## config.mk

```make
export PLATFORM = asap7
export DESIGN_NAME = execute_stage
export DESIGN_NICKNAME = d
export VERILOG_FILES = /design/src/rtl/execute_stage.sv
export SDC_FILE = /design/constraint.sdc
export NUM_CORES = 1
export LEC_CHECK = 0
export ABC_AREA = 1
export BUFFER_PORTS_ARGS = -buffer_cell BUFx2_ASAP7_75t_R
export CORE_MARGIN = 2.5
export CORE_UTILIZATION = 30
export CORNER = TC
export DETAILED_ROUTE_END_ITERATION = 16
export GPL_ROUTABILITY_DRIVEN = 0
export PLACE_DENSITY = 0.52
export SLEW_MARGIN = 20
export SYNTH_ARGS = -nofsm -noshare
export SYNTH_HDL_FRONTEND = slang
export SYNTH_SLANG_ARGS = --single-unit
export TNS_END_PERCENT = 10
```

## constraint.sdc

```tcl
# times in ps, capacitances in fF
create_clock -name clk -period 1010 [get_ports clk]
set_input_delay 101 -clock clk [delete_from_list [all_inputs] [get_ports clk]]
set_output_delay 101 -clock clk [all_outputs]
set_load 10 [all_outputs]
```

## src/rtl/execute_stage.sv

```systemverilog
// RV32 EX stage: forwarding muxes, ALU, branch compare, PC+imm, iterative MUL, EX/MEM register.
// Latency: 1 cycle for ALU/branch/jump ops; MUL result loads MUL_N+2 edges after issue.
// Backpressure: stall_out holds the front end while a MUL runs; flush_in squashes EX and aborts MUL.
module execute_stage #(
   parameter int MUL_BITS = 1   // multiplier bits retired per BUSY cycle: 1, 2, 4 or 8
) (
   input  logic        clk,
   input  logic        reset,
   input  logic        flush_in,
   input  logic        Ctl_ALUSrc_in,
   input  logic [1:0]  Ctl_ALUOp_in,
   input  logic        Ctl_MemtoReg_in,
   input  logic        Ctl_RegWrite_in,
   input  logic        Ctl_MemRead_in,
   input  logic        Ctl_MemWrite_in,
   input  logic        Ctl_Branch_in,
   input  logic        jal_in,
   input  logic        jalr_in,
   input  logic [4:0]  Rd_in,
   input  logic [6:0]  funct7_in,
   input  logic [2:0]  funct3_in,
   input  logic [31:0] PC_in,
   input  logic [31:0] Rs1_data_in,
   input  logic [31:0] Rs2_data_in,
   input  logic [31:0] Imm_in,
   input  logic [1:0]  ForwardA_in,
   input  logic [1:0]  ForwardB_in,
   input  logic [31:0] WB_data_in,
   output logic        stall_out,
   output logic        Ctl_MemtoReg_out,
   output logic        Ctl_RegWrite_out,
   output logic        Ctl_MemRead_out,
   output logic        Ctl_MemWrite_out,
   output logic        Ctl_Branch_out,
   output logic        jal_out,
   output logic        jalr_out,
   output logic        Zero_out,
   output logic [4:0]  Rd_out,
   output logic [6:0]  funct7_out,
   output logic [2:0]  funct3_out,
   output logic [31:0] ALUresult_out,
   output logic [31:0] Write_Data_out,
   output logic [31:0] PCimm_out,
   output logic [31:0] PC_out
);

   localparam int         MUL_N    = 32 / MUL_BITS;
   localparam logic [5:0] CNT_LAST = 6'(MUL_N - 1);

   typedef enum logic [1:0] {IDLE = 2'd0, BUSY = 2'd1, DONE = 2'd2} state_t;

   // Full EX/MEM payload; an all-zero value is a bubble.
   typedef struct packed {
      logic        memtoreg;
      logic        regwrite;
      logic        memread;
      logic        memwrite;
      logic        branch;
      logic        jal;
      logic        jalr;
      logic        zero;
      logic [4:0]  rd;
      logic [6:0]  funct7;
      logic [2:0]  funct3;
      logic [31:0] alu_result;
      logic [31:0] write_data;
      logic [31:0] pcimm;
      logic [31:0] pc;
   } exmem_t;

   state_t        state_q, state_d;
   exmem_t        exmem_q, exmem_d;
   logic [31:0]   mcand_q, mcand_d;
   logic [31:0]   mplier_q, mplier_d;
   logic [31:0]   acc_q, acc_d;
   logic [5:0]    cnt_q, cnt_d;

   logic [31:0]        op_a, fwd_b, op_b, alu_res, pp;
   logic signed [31:0] sra_res;
   logic [4:0]         shamt;
   logic               lt_s, lt_u, zero_c, is_mul, stall_c;
   exmem_t             alu_pkt;

   // Operand forwarding; code 11 falls back to the register file value.
   always_comb begin
      case (ForwardA_in)
         2'b10:   op_a = ALUresult_out;
         2'b01:   op_a = WB_data_in;
         default: op_a = Rs1_data_in;
      endcase
      case (ForwardB_in)
         2'b10:   fwd_b = ALUresult_out;
         2'b01:   fwd_b = WB_data_in;
         default: fwd_b = Rs2_data_in;
      endcase
      op_b = Ctl_ALUSrc_in ? Imm_in : fwd_b;
   end

   assign shamt   = op_b[4:0];
   assign sra_res = $signed(op_a) >>> shamt;
   assign lt_s    = $signed(op_a) < $signed(op_b);
   assign lt_u    = op_a < op_b;
   assign is_mul  = (Ctl_ALUOp_in == 2'b10) && (funct7_in == 7'b0000001) && (funct3_in == 3'b000);

   // ALU result; jalr target takes precedence over the ALUOp decode.
   always_comb begin
      alu_res = '0;
      if (jalr_in) begin
         alu_res = (op_a + Imm_in) & ~32'd1;
      end else begin
         case (Ctl_ALUOp_in)
            2'b00: alu_res = op_a + op_b;
            2'b01: alu_res = op_a - op_b;
            default: begin
               if (Ctl_ALUOp_in == 2'b10 && funct7_in == 7'b0000001) begin
                  // M-extension encodings other than MUL itself execute as ADD
                  alu_res = op_a + op_b;
               end else begin
                  case (funct3_in)
                     3'b000:  alu_res = (funct7_in[5] && Ctl_ALUOp_in == 2'b10) ? op_a - op_b : op_a + op_b;
                     3'b001:  alu_res = op_a << shamt;
                     3'b010:  alu_res = {31'd0, lt_s};
                     3'b011:  alu_res = {31'd0, lt_u};
                     3'b100:  alu_res = op_a ^ op_b;
                     3'b101:  alu_res = funct7_in[5] ? 32'(sra_res) : (op_a >> shamt);
                     3'b110:  alu_res = op_a | op_b;
                     default: alu_res = op_a & op_b;
                  endcase
               end
            end
         endcase
      end
   end

   // Branch condition; jumps are always taken.
   always_comb begin
      zero_c = 1'b0;
      if (Ctl_ALUOp_in == 2'b01) begin
         case (funct3_in)
            3'b000:  zero_c = (op_a == op_b);
            3'b001:  zero_c = (op_a != op_b);
            3'b100:  zero_c = lt_s;
            3'b101:  zero_c = !lt_s;
            3'b110:  zero_c = lt_u;
            3'b111:  zero_c = !lt_u;
            default: zero_c = 1'b0;
         endcase
      end
      if (jal_in || jalr_in) zero_c = 1'b1;
   end

   // Assemble the normal-cycle EX/MEM payload.
   always_comb begin
      alu_pkt            = '0;
      alu_pkt.memtoreg   = Ctl_MemtoReg_in;
      alu_pkt.regwrite   = Ctl_RegWrite_in;
      alu_pkt.memread    = Ctl_MemRead_in;
      alu_pkt.memwrite   = Ctl_MemWrite_in;
      alu_pkt.branch     = Ctl_Branch_in;
      alu_pkt.jal        = jal_in;
      alu_pkt.jalr       = jalr_in;
      alu_pkt.zero       = zero_c;
      alu_pkt.rd         = Rd_in;
      alu_pkt.funct7     = funct7_in;
      alu_pkt.funct3     = funct3_in;
      alu_pkt.alu_result = alu_res;
      alu_pkt.write_data = fwd_b;
      alu_pkt.pcimm      = PC_in + Imm_in;
      alu_pkt.pc         = PC_in;
   end

   // Sum of the MUL_BITS partial products retired this BUSY cycle.
   always_comb begin
      pp = '0;
      for (int i = 0; i < MUL_BITS; i++) begin
         if (mplier_q[i]) pp = pp + (mcand_q << i);
      end
   end

   // MUL sequencer and EX/MEM next-value selection; flush overrides everything.
   always_comb begin
      state_d  = state_q;
      exmem_d  = alu_pkt;
      mcand_d  = mcand_q;
      mplier_d = mplier_q;
      acc_d    = acc_q;
      cnt_d    = cnt_q;
      stall_c  = 1'b0;
      if (flush_in) begin
         exmem_d = '0;
         state_d = IDLE;
      end else begin
         case (state_q)
            IDLE: begin
               if (is_mul) begin
                  stall_c  = 1'b1;
                  mcand_d  = op_a;
                  mplier_d = op_b;
                  acc_d    = '0;
                  cnt_d    = '0;
                  exmem_d  = '0;
                  state_d  = BUSY;
               end
            end
            BUSY: begin
               stall_c  = 1'b1;
               acc_d    = acc_q + pp;
               mcand_d  = mcand_q << MUL_BITS;
               mplier_d = mplier_q >> MUL_BITS;
               cnt_d    = cnt_q + 6'd1;
               exmem_d  = '0;
               if (cnt_q == CNT_LAST) state_d = DONE;
            end
            DONE: begin
               // the MUL is still held in ID/EX, so its control and Rd are current
               exmem_d.alu_result = acc_q;
               state_d            = IDLE;
            end
            default: begin
               exmem_d = '0;
               state_d = IDLE;
            end
         endcase
      end
   end

   // stall must drop as soon as reset is raised, even with a MUL sitting in ID/EX.
   assign stall_out = stall_c & ~reset;

   // State and EX/MEM pipeline register.
   always_ff @(posedge clk or posedge reset) begin
      if (reset) begin
         state_q  <= IDLE;
         exmem_q  <= '0;
         mcand_q  <= '0;
         mplier_q <= '0;
         acc_q    <= '0;
         cnt_q    <= '0;
      end else begin
         state_q  <= state_d;
         exmem_q  <= exmem_d;
         mcand_q  <= mcand_d;
         mplier_q <= mplier_d;
         acc_q    <= acc_d;
         cnt_q    <= cnt_d;
      end
   end

   assign Ctl_MemtoReg_out = exmem_q.memtoreg;
   assign Ctl_RegWrite_out = exmem_q.regwrite;
   assign Ctl_MemRead_out  = exmem_q.memread;
   assign Ctl_MemWrite_out = exmem_q.memwrite;
   assign Ctl_Branch_out   = exmem_q.branch;
   assign jal_out          = exmem_q.jal;
   assign jalr_out         = exmem_q.jalr;
   assign Zero_out         = exmem_q.zero;
   assign Rd_out           = exmem_q.rd;
   assign funct7_out       = exmem_q.funct7;
   assign funct3_out       = exmem_q.funct3;
   assign ALUresult_out    = exmem_q.alu_result;
   assign Write_Data_out   = exmem_q.write_data;
   assign PCimm_out        = exmem_q.pcimm;
   assign PC_out           = exmem_q.pc;

endmodule

```

==> flow_summary.ini, run 1 <==
[sta]
hold_viol = 0
slew_headroom_pct = 22.5
clock.fmax_mhz = 1370
worst_slew_pin_slew_ps = 248
rsz0062_at_grt = false
clock_skew_ps = 9.98
setup_tns_ps = 0
finalCritPeriodShare_pct = 72.2
slew_viol_final = 0
finalWorstSetupSlack_ps = 281
period_minus_slack_ps = 729
setup_viol = 0

[cells_and_area]
fillCellCount = 8329
multi_input_area_sq_um = 355
postLayoutCellArea_sq_um = 543
fin_nets = 5181
diodes = 0
drive_gt1_share_pct = 26.5
regArea_sq_um = 96.7
syn2layout_area_growth_pct = 8.82

[floorplan]
fp.dieH_microns = 45.8
die_x_microns = 45.8
die-area_sq_mm = 0.00210
rows = 150
initial_core_util_pct = 30.3
io_pins = 344
core_area_sq_mm = 0.00165

[grt]
grt_pass1_vias = 37049
grt_max_degree = 86
grtUsageTotal_pct = 11.1
grt_pass1_wl_mm = 27.5
gr-total-overflow = 0

[power]
p_per_area_mw_per_mm2 = 2550
ir_worst_vdd_uv = 1310
p_leak_nw = 404
power_mw = 1.39

[clock_tree]
clock_latency_ps = 98
h-tree-depth = 1
cts_setup_buffers = 0
cts_resized = 0
holdBufCountCts = 0
clock-sinks = 255
cts_made_buffers = 19
cts_tree = done
clockRootBuffer = BUFx8
clk_pin_slew_ps = 18
clk_path_buf_depth = 3

[worst_setup_path]
worst_r2r_endpoint = ALUresult_out[0]$_DFF_PP0_
cp-end-kind = flip-flop
rr_worst_depth = 21
worstPathRequired_ps = 1095
rrSetupSlack_ps = 318
cpMaxStageDelayCell = XNOR2x1
crit_path_max_incr_delay_ps = 86
startpoint_type = input pin
cp.arrival_ps = 814
critPathCapture = ALUresult_out[0]$_DFF_PP0_
r2r_start = ALUresult_out[3]$_DFF_PP0_
cp_num_cells = 21
path_max_fanout = 19
path_cells = BUFx2 > XNOR2x1 > BUFx3 > AND2x2 > NOR2x2 > INVx1 > OAI21x1 > NAND2x1 > NAND2x1 > NOR2x1 > INVx1 > NOR2x1 > AO21x1 > NOR2x2 > FAx1 > OR4x1 > AND5x1 > AND3x1 > OA21x2 > OA21x2 > OAI21x1
worstSetupPathType = in -> reg
crit_family = simple AND/OR/NAND/NOR gates
crit_start = ForwardA_in[1]
critical_path_buf_inv_count = 4

[logic_synthesis]
ys_types = 51
synthCells = 4500
ys_seq_area_share_pct = 19.4
yosysWarnings = 1
synth_ff_type = DFFASRHQNx1
ys_ff_latch = 255
ys_async_sr_fraction_pct = 100
synth_area_sq_um = 499
synth.avg_cell_area_sq_um = 0.111

[drt]
viasPerCell = 8.24
drc_errors = 0
routedWlPerCell_microns = 3.81
first_pass_iters = 5
drtIter0Drc = 751
wl_mm = 20.5
ant_nets = 0
vias = 44263

[hold_path]
min_path_cells = 2
min_path_type = in -> reg

[placed_design]
post-place-ws_ps = 203
dp_hpwl_mm = 17.0
port_buffers = 343
placed_area_sq_um = 536

[job]
maxCapViolations = 0

[run_status]
status = complete, no violations
-- cell families after synthesis --
group | count (synthesis) | share of synthesized area [%]
AO/OA/AOI/OAI | 1605 | 35.9
AND/OR/NAND/NOR | 1580 | 30.2
buffers and inverters | 910 | 9.62
flip-flops | 255 | 19.4
XOR/XNOR | 138 | 4.44
adder cells (fa/ha/maj) | 11 | 0.391
other | 1 | 0.00876
-- worst min-delay path by stage --
stage | end | start | slack (ps)
floorplan | acc_q[1]$_DFFE_PP0P_ | acc_q[1]$_DFFE_PP0P_ | 54
global placement | acc_q[1]$_DFFE_PP0P_ | acc_q[1]$_DFFE_PP0P_ | 56
detailed placement | acc_q[1]$_DFFE_PP0P_ | acc_q[1]$_DFFE_PP0P_ | 56
CTS | Rd_out[0]$_DFF_PP0_ | Rd_in[0] | 8
global route | funct7_out[4]$_DFF_PP0_ | reset | 12
finish | Rd_out[0]$_DFF_PP0_ | Rd_in[0] | 21
-- area by class of cell --
type / count / share of cell area [%]
inverter: 717 / 5.91
timing repair buffer: 400 / 5.60
multi-input combinational: 3334 / 65.3
clock buffer: 26 / 1.25
sequential: 255 / 17.8
clock inverter: 7 / 0.126
tie: 255 / 2.05
tap: 376 / 2.02
-- cell usage after synthesis (56+ instances only) --
cell	n	area (sq um)
AND2x2	391	34.2
OA21x2	206	21.0
BUFx2	150	10.9
AO21x1	409	35.8
DFFASRHQNx1	255	96.7
XOR2x2	119	19.1
OAI21x1	384	44.8
AOI21x1	354	41.3
NOR2x1	392	34.3
NAND2x1	409	35.8
OR3x1	67	5.86
AO22x1	56	7.35
INVx1	685	30.0
NAND3x1	83	13.3
OAI22x1	61	8.89
AND3x1	119	10.4
-- metrics by stage --
step | util [%] | std cells | hold slack [ps]
2_1_floorplan | - | 4754 | 54.3
5_1_grt | 33.0 | 5370 | 12.3
3_5_place_dp | 32.5 | 5336 | 56.2
6_report | 33.0 | 5370 | 21.3
3_3_place_gp | 32.5 | 5336 | 56.0
4_1_cts | 32.9 | 5369 | 7.78
-- cell usage in the layout (no fill, tap or decap), drive strengths merged, types with 2 or more instances in the layout --
cell type  instances
XOR2             121
OA21             206
INV              724
AND5               6
AO221             32
AND3             120
OA211             15
BUF              426
FA                 7
OAI22             61
NOR3              13
TIEHI            255
AOI21            354
AO32               9
XNOR2             17
AO22              56
AOI221            20
AOI211             5
OR3               67
DFFASRHQN        255
AND2             392
OA22               4
OAI21            384
NAND2            454
OR4                2
MAJ                4
OR2               15
AO21             410
NOR2             422
NAND3             88
AOI22             48
-- metal layers --
layer	vias to the layer above	wire length (microns)	global-route usage, %	part of all wire [%]
M4	361	3140	6.30	15
M3	3292	9290	21.7	45
M2	25075	7270	23.9	35
M5	13	750	2.53	3.7
M6	6	10	0.0348	0.049
M7	-	23	0.113	0.11
M1	15516	-	-	-
-- registers in the layout, indices dropped and copies added, names as in the netlist, 5 cells and up --
name	cells
ALUresult_out	32
PC_out	32
PCimm_out	32
Rd_out	5
Write_Data_out	32
acc_q	32
cnt_q	6
funct7_out	7
mcand_q	32
mplier_q	32
-- where the power goes --
group	switching (mW)	internal, mW	total [mW]
combinational	0.591	0.293	0.884
clock	0.130	0.144	0.274
sequential	0.0124	0.215	0.228
total	0.733	0.652	1.39
No activity file was read; power rests on OpenSTA's default activity.
==> run 2, diff against run 1 <==
PLACE_DENSITY = 0.54   (was 0.52)
clock period = 590 ps   (was 1010 ps; I/O delays follow)
==> flow_summary.ini, run 2 (synthesis results as in run 1) <==
[drt]
viasPerCell = 7.70
vias = 47456
routedWlPerCell_microns = 3.38
first_pass_iters = 4
wl_mm = 20.8
drtIter0Drc = 744
drc_errors = 0
ant_nets = 0

[worst_setup_path]
rr_worst_depth = 17
r2r_start = ALUresult_out[1]$_DFF_PP0_
worst_r2r_endpoint = ALUresult_out[21]$_DFF_PP0_
worstSetupPathType = reg -> reg
rrSetupSlack_ps = 19
cp.arrival_ps = 644
startpoint_type = flip-flop
path_max_fanout = 59
worstPathRequired_ps = 662
cp-end-kind = flip-flop

[sta]
rsz0062_at_grt = false
clock_skew_ps = 12.7
period_minus_slack_ps = 571
setup_tns_ps = 0
slew_viol_final = 0
setup_viol = 0
clock.fmax_mhz = 1750
holdWs_ps = 7.96
hold_viol = 0
worst_slew_pin_slew_ps = 213
finalCritPeriodShare_pct = 96.8
slew_headroom_pct = 33.3

[floorplan]
io_pins = 344
core_area_sq_mm = 0.00165
fp.dieH_microns = 45.8
rows = 150
die_x_microns = 45.8
initial_core_util_pct = 30.3
die-area_sq_mm = 0.00210

[cells_and_area]
diodes = 0
syn2layout_area_growth_pct = 23.4
postLayoutCellArea_sq_um = 616
layout_commonest_cell = INVx1
fin_nets = 5978
final_util_pct = 37.4
drive_gt1_share_pct = 36.6
final_cell_mix = INVx1, BUFx3, BUFx2

[clock_tree]
clock_latency_ps = 101
clk_path_buf_depth = 3
clock-sinks = 255
cts_made_buffers = 18
holdBufCountCts = 106
clk_pin_slew_ps = 22
clockRootBuffer = BUFx8
cts_tree = done
cts_resized = 0
h-tree-depth = 1
cts_setup_buffers = 0

[grt]
grt_max_degree = 90
gr-total-overflow = 0
grtUsageTotal_pct = 11.4
grt_pass1_vias = 40701
grt_pass1_wl_mm = 28.3

[placed_design]
placed_area_sq_um = 600
port_buffers = 343
dp_hpwl_mm = 17.6

[power]
p_per_area_mw_per_mm2 = 4240
ir_worst_vdd_uv = 2270
p_leak_nw = 509
power_mw = 2.61

[job]
maxCapViolations = 0

[hold_path]
min_path_cells = 3
holdPathEnd = funct3_out[2]$_DFF_PP0_
min_from = funct3_in[2]
min_path_type = in -> reg

[run_status]
status = complete, no violations
==> run 2: cell count changes in the layout (fill, tap and decap cells not counted) <==
cell          change
INVx4             -3
BUFx24            +2
INVx3             -2
INVx5             +2
BUFx10            +4
BUFx16f           -1
BUFx2           +108
CKINVDCx6p67      +1
BUFx3           +626
BUFx6f           +58
INVx6             -1
BUFx8             +1
==> run 2: worst max-delay path by stage <==
stage,start,endpoint,slack (ps),cells past startpoint
final,ALUresult_out[1]$_DFF_PP0_,ALUresult_out[21]$_DFF_PP0_,19,17
after global placement,ForwardB_in[0],ALUresult_out[0]$_DFF_PP0_,-37,22
after CTS,ALUresult_out[16]$_DFF_PP0_,ALUresult_out[0]$_DFF_PP0_,41,20
after global routing,ALUresult_out[9]$_DFF_PP0_,ALUresult_out[28]$_DFF_PP0_,19,20
after detailed placement,ForwardB_in[0],ALUresult_out[0]$_DFF_PP0_,-38,22
after floorplan,ForwardB_in[1],ALUresult_out[20]$_DFF_PP0_,-20,24
==> run 2: stage by stage <==
stage	setup slack, ps	instances
6_report	18.8	6165
3_5_place_dp	-37.8	6027
3_3_place_gp	-36.5	6027
4_1_cts	40.6	6163
2_1_floorplan	-20.1	4754
5_1_grt	18.5	6165
==> run 2: cell type report <==
type / instances / area [sq um]
Sequential cell: 255 / 96.7
Inverter: 717 / 32.1
Tap cell: 376 / 11.0
Tie cell: 255 / 11.2
Timing Repair Buffer: 1198 / 103
Fill cell: 8529 / 1030
Clock inverter: 4 / 0.656
Clock buffer: 26 / 6.50
Multi-Input combinational cell: 3334 / 355
==> run 2: critical path: stages, from the launching register on <==
cell         delay [ps]
DFFASRHQNx1          72
OAI22x1              27
OAI21x1              27
NAND2x2              23
BUFx3                28
INVx2                15
BUFx10               29
AO21x1               53
AO21x1               29
AOI21x1              23
NOR2x1               21
OAI21x1              16
NOR2x1               21
OAI21x1              32
AOI21x1              19
OAI21x1              16
AOI21x1              13
OAI21x1              19
==> run 2: power breakdown <==
group	switching, mW	internal [mW]
clock network	0.211	0.232
registers	0.0210	0.368
logic	1.07	0.711
==> run 2: per-layer routing <==
layer / wire [microns] / part of all wire (%) / track usage (%) / vias to the layer above
M4: 3220 / 15 / 5.34 / 277
M5: 703 / 3.4 / 2.49 / 10
M6: 6 / 0.029 / 0.0174 / 0
M1: - / - / - / 17111
M3: 9420 / 45 / 22.0 / 3448
M2: 7460 / 36 / 25.7 / 26610
M7: 0 / 0 / 0 / -
==> run 3, diff against run 2 <==
CAP_MARGIN = 10   (was unset)
CELL_PAD_IN_SITES_DETAIL_PLACEMENT = 0   (was unset)
CELL_PAD_IN_SITES_GLOBAL_PLACEMENT = 2   (was unset)
PLACE_DENSITY = 0.74   (was 0.54)
==> flow_summary.ini, run 3 (synthesis results as in run 1) <==
[cells_and_area]
diodes = 0
drive_gt1_share_pct = 37.3
fillCellCount = 8834
postLayoutCellArea_sq_um = 622
final_cell_mix = BUFx3, INVx1, BUFx2
fin_nets = 6032
final_util_pct = 37.7
multi_input_area_sq_um = 355
layout_commonest_cell = BUFx3
syn2layout_area_growth_pct = 24.5
regArea_sq_um = 96.7

[worst_setup_path]
rrSetupSlack_ps = 12
path_common_cell = NAND2x1
worstSetupPathType = reg -> reg
path_cells = INVx1 > NAND3x1 > NAND2x1 > OAI21x1 > NAND3x1 > NAND2x2 > NOR2x1 > INVx1 > NOR2x1 > NAND2x1 > NAND2x1 > NAND3x1 > NAND2x1 > AND3x4 > NOR2x2 > FAx1 > BUFx3 > OR4x1 > AND5x1 > AND3x1 > OA21x2 > OA21x2 > OAI21x1
crit_path_max_incr_delay_ps = 65
cpMaxStageDelayCell = DFFASRHQNx1
cp-end-kind = flip-flop
critical_path_buf_inv_count = 3
cp.arrival_ps = 673
worstPathRequired_ps = 685
path_max_fanout = 3
crit_family = simple AND/OR/NAND/NOR gates
startpoint_type = flip-flop

[sta]
slew_viol_final = 0
period_minus_slack_ps = 578
rsz0062_at_grt = true
setup_tns_ps = 0
slew_headroom_pct = 17.5
hold_viol = 0
setup_viol = 0
clock_skew_ps = 16.6
finalCritPeriodShare_pct = 97.9
clock.fmax_mhz = 1730
worst_slew_pin_slew_ps = 264

[drt]
vias = 48734
drtIter0Drc = 653
first_pass_iters = 6
wl_mm = 22.2
m2Wirelength_mm = 7.90
drc_errors = 0
wl_m3_mm = 10.4
m4_length_mm = 3.00
viasPerCell = 7.83
ant_nets = 0
routedWlPerCell_microns = 3.57

[grt]
grt_max_degree = 90
grtUsageTotal_pct = 12.2
grt_pass1_vias = 41051
gr-total-overflow = 0
grt_pass1_wl_mm = 29.9

[job]
maxCapViolations = 0

[power]
p_leak_nw = 514
p_per_area_mw_per_mm2 = 4320
ir_worst_vdd_uv = 2100

[clock_tree]
cts_made_buffers = 20
cts_tree = done
h-tree-depth = 1
clk_path_buf_depth = 3
clockRootBuffer = BUFx8
clk_pin_slew_ps = 19
clock-sinks = 255
clock_latency_ps = 109

[run_status]
status = complete, no violations

[floorplan]
initial_core_util_pct = 30.3
die-area_sq_mm = 0.00210
core_area_sq_mm = 0.00165
io_pins = 344
rows = 150
die_x_microns = 45.8
fp.dieH_microns = 45.8

[placed_design]
dp_hpwl_mm = 18.8
port_buffers = 343
placed_area_sq_um = 602

[hold_path]
min_path_type = in -> reg
run 3: changes by cell type in the layout (fill, tap and decap cells not counted), moves of 2 or more:
cell | before | now
INVx5 | 4 | 7
BUFx24 | 2 | 0
BUFx8 | 5 | 3
INVx1 | 680 | 678
BUFx10 | 8 | 5
BUFx3 | 678 | 691
BUFx6f | 62 | 71
BUFx2 | 453 | 486
run 3: worst reg2reg max path, stage delays in order, from the launching register on:
cell         delay (ps)
DFFASRHQNx1          65
INVx1                25
NAND3x1              14
NAND2x1              20
OAI21x1              19
NAND3x1              28
NAND2x2              14
NOR2x1               21
INVx1                14
NOR2x1               13
NAND2x1              14
NAND2x1              28
NAND3x1              17
NAND2x1              30
AND3x4               37
NOR2x2               14
FAx1                 26
BUFx3                31
OR4x1                21
AND5x1               41
AND3x1               26
OA21x2               22
OA21x2               22
OAI21x1              10
run 3: final timing paths:
kind	end	depth (start not counted)	startpoint
min in group asynchronous	ALUresult_out[15]$_DFF_PP0_	5	reset
max in group asynchronous	Ctl_RegWrite_out$_DFF_PP0_	6	reset
worst min register to register	acc_q[1]$_DFFE_PP0P_	1	acc_q[1]$_DFFE_PP0P_
worst min-delay path	PC_out[15]$_DFF_PP0_	4	PC_in[15]
worst max register to register	ALUresult_out[0]$_DFF_PP0_	23	ALUresult_out[6]$_DFF_PP0_
worst max-delay path	ALUresult_out[0]$_DFF_PP0_	23	ALUresult_out[6]$_DFF_PP0_
run 3: layout make-up:
cell class / instances / area share (%)
multi-input cells: 3334 / 57.1
repair buffers: 1250 / 17.2
flip-flops and latches: 255 / 15.6
inverters: 717 / 5.18
tie cells: 255 / 1.79
clock buffers: 23 / 1.04
well taps: 376 / 1.76
clock inverters: 13 / 0.434
run 3: timing repair:
item / 4_1_cts / 5_1_grt
gates resized for setup: 0 / 2
hold buffers: 143 / 0
endpoints found under the hold margin: 175 / 0
endpoints found under the setup margin: 1 / 8
setup buffers: 1 / 1
run 3: per-stage QoR:
step | setup WS (ps) | total power [mW] | hold slack [ps] | std cells
detailed placement | -42.2 | 2.15 | 56.4 | 6042
global placement | -43.1 | 2.15 | 55.8 | 6042
floorplan | -20.1 | 1.61 | 54.3 | 4754
global route | -3.91 | 2.77 | 4.57 | 6223
CTS | 15.7 | 2.68 | 0.0163 | 6222
finish | 12.5 | 2.69 | 11.0 | 6223
run 3: power by group:
part	switching, mW	leakage (nW)	internal [mW]
clock	0.255	12.7	0.252
sequential	0.0182	39.1	0.368
combinational	1.08	462	0.715
run 3: layer usage:
metal | share of wire [%] | global-route usage (%) | vias to the layer above
M1 | - | - | 17224
M2 | 36 | 26.6 | 27607
M3 | 47 | 24.6 | 3484
M4 | 13 | 5.17 | 411
M5 | 3.8 | 2.83 | 6
M6 | 0.018 | 0 | 2
M7 | 0.023 | 0 | -
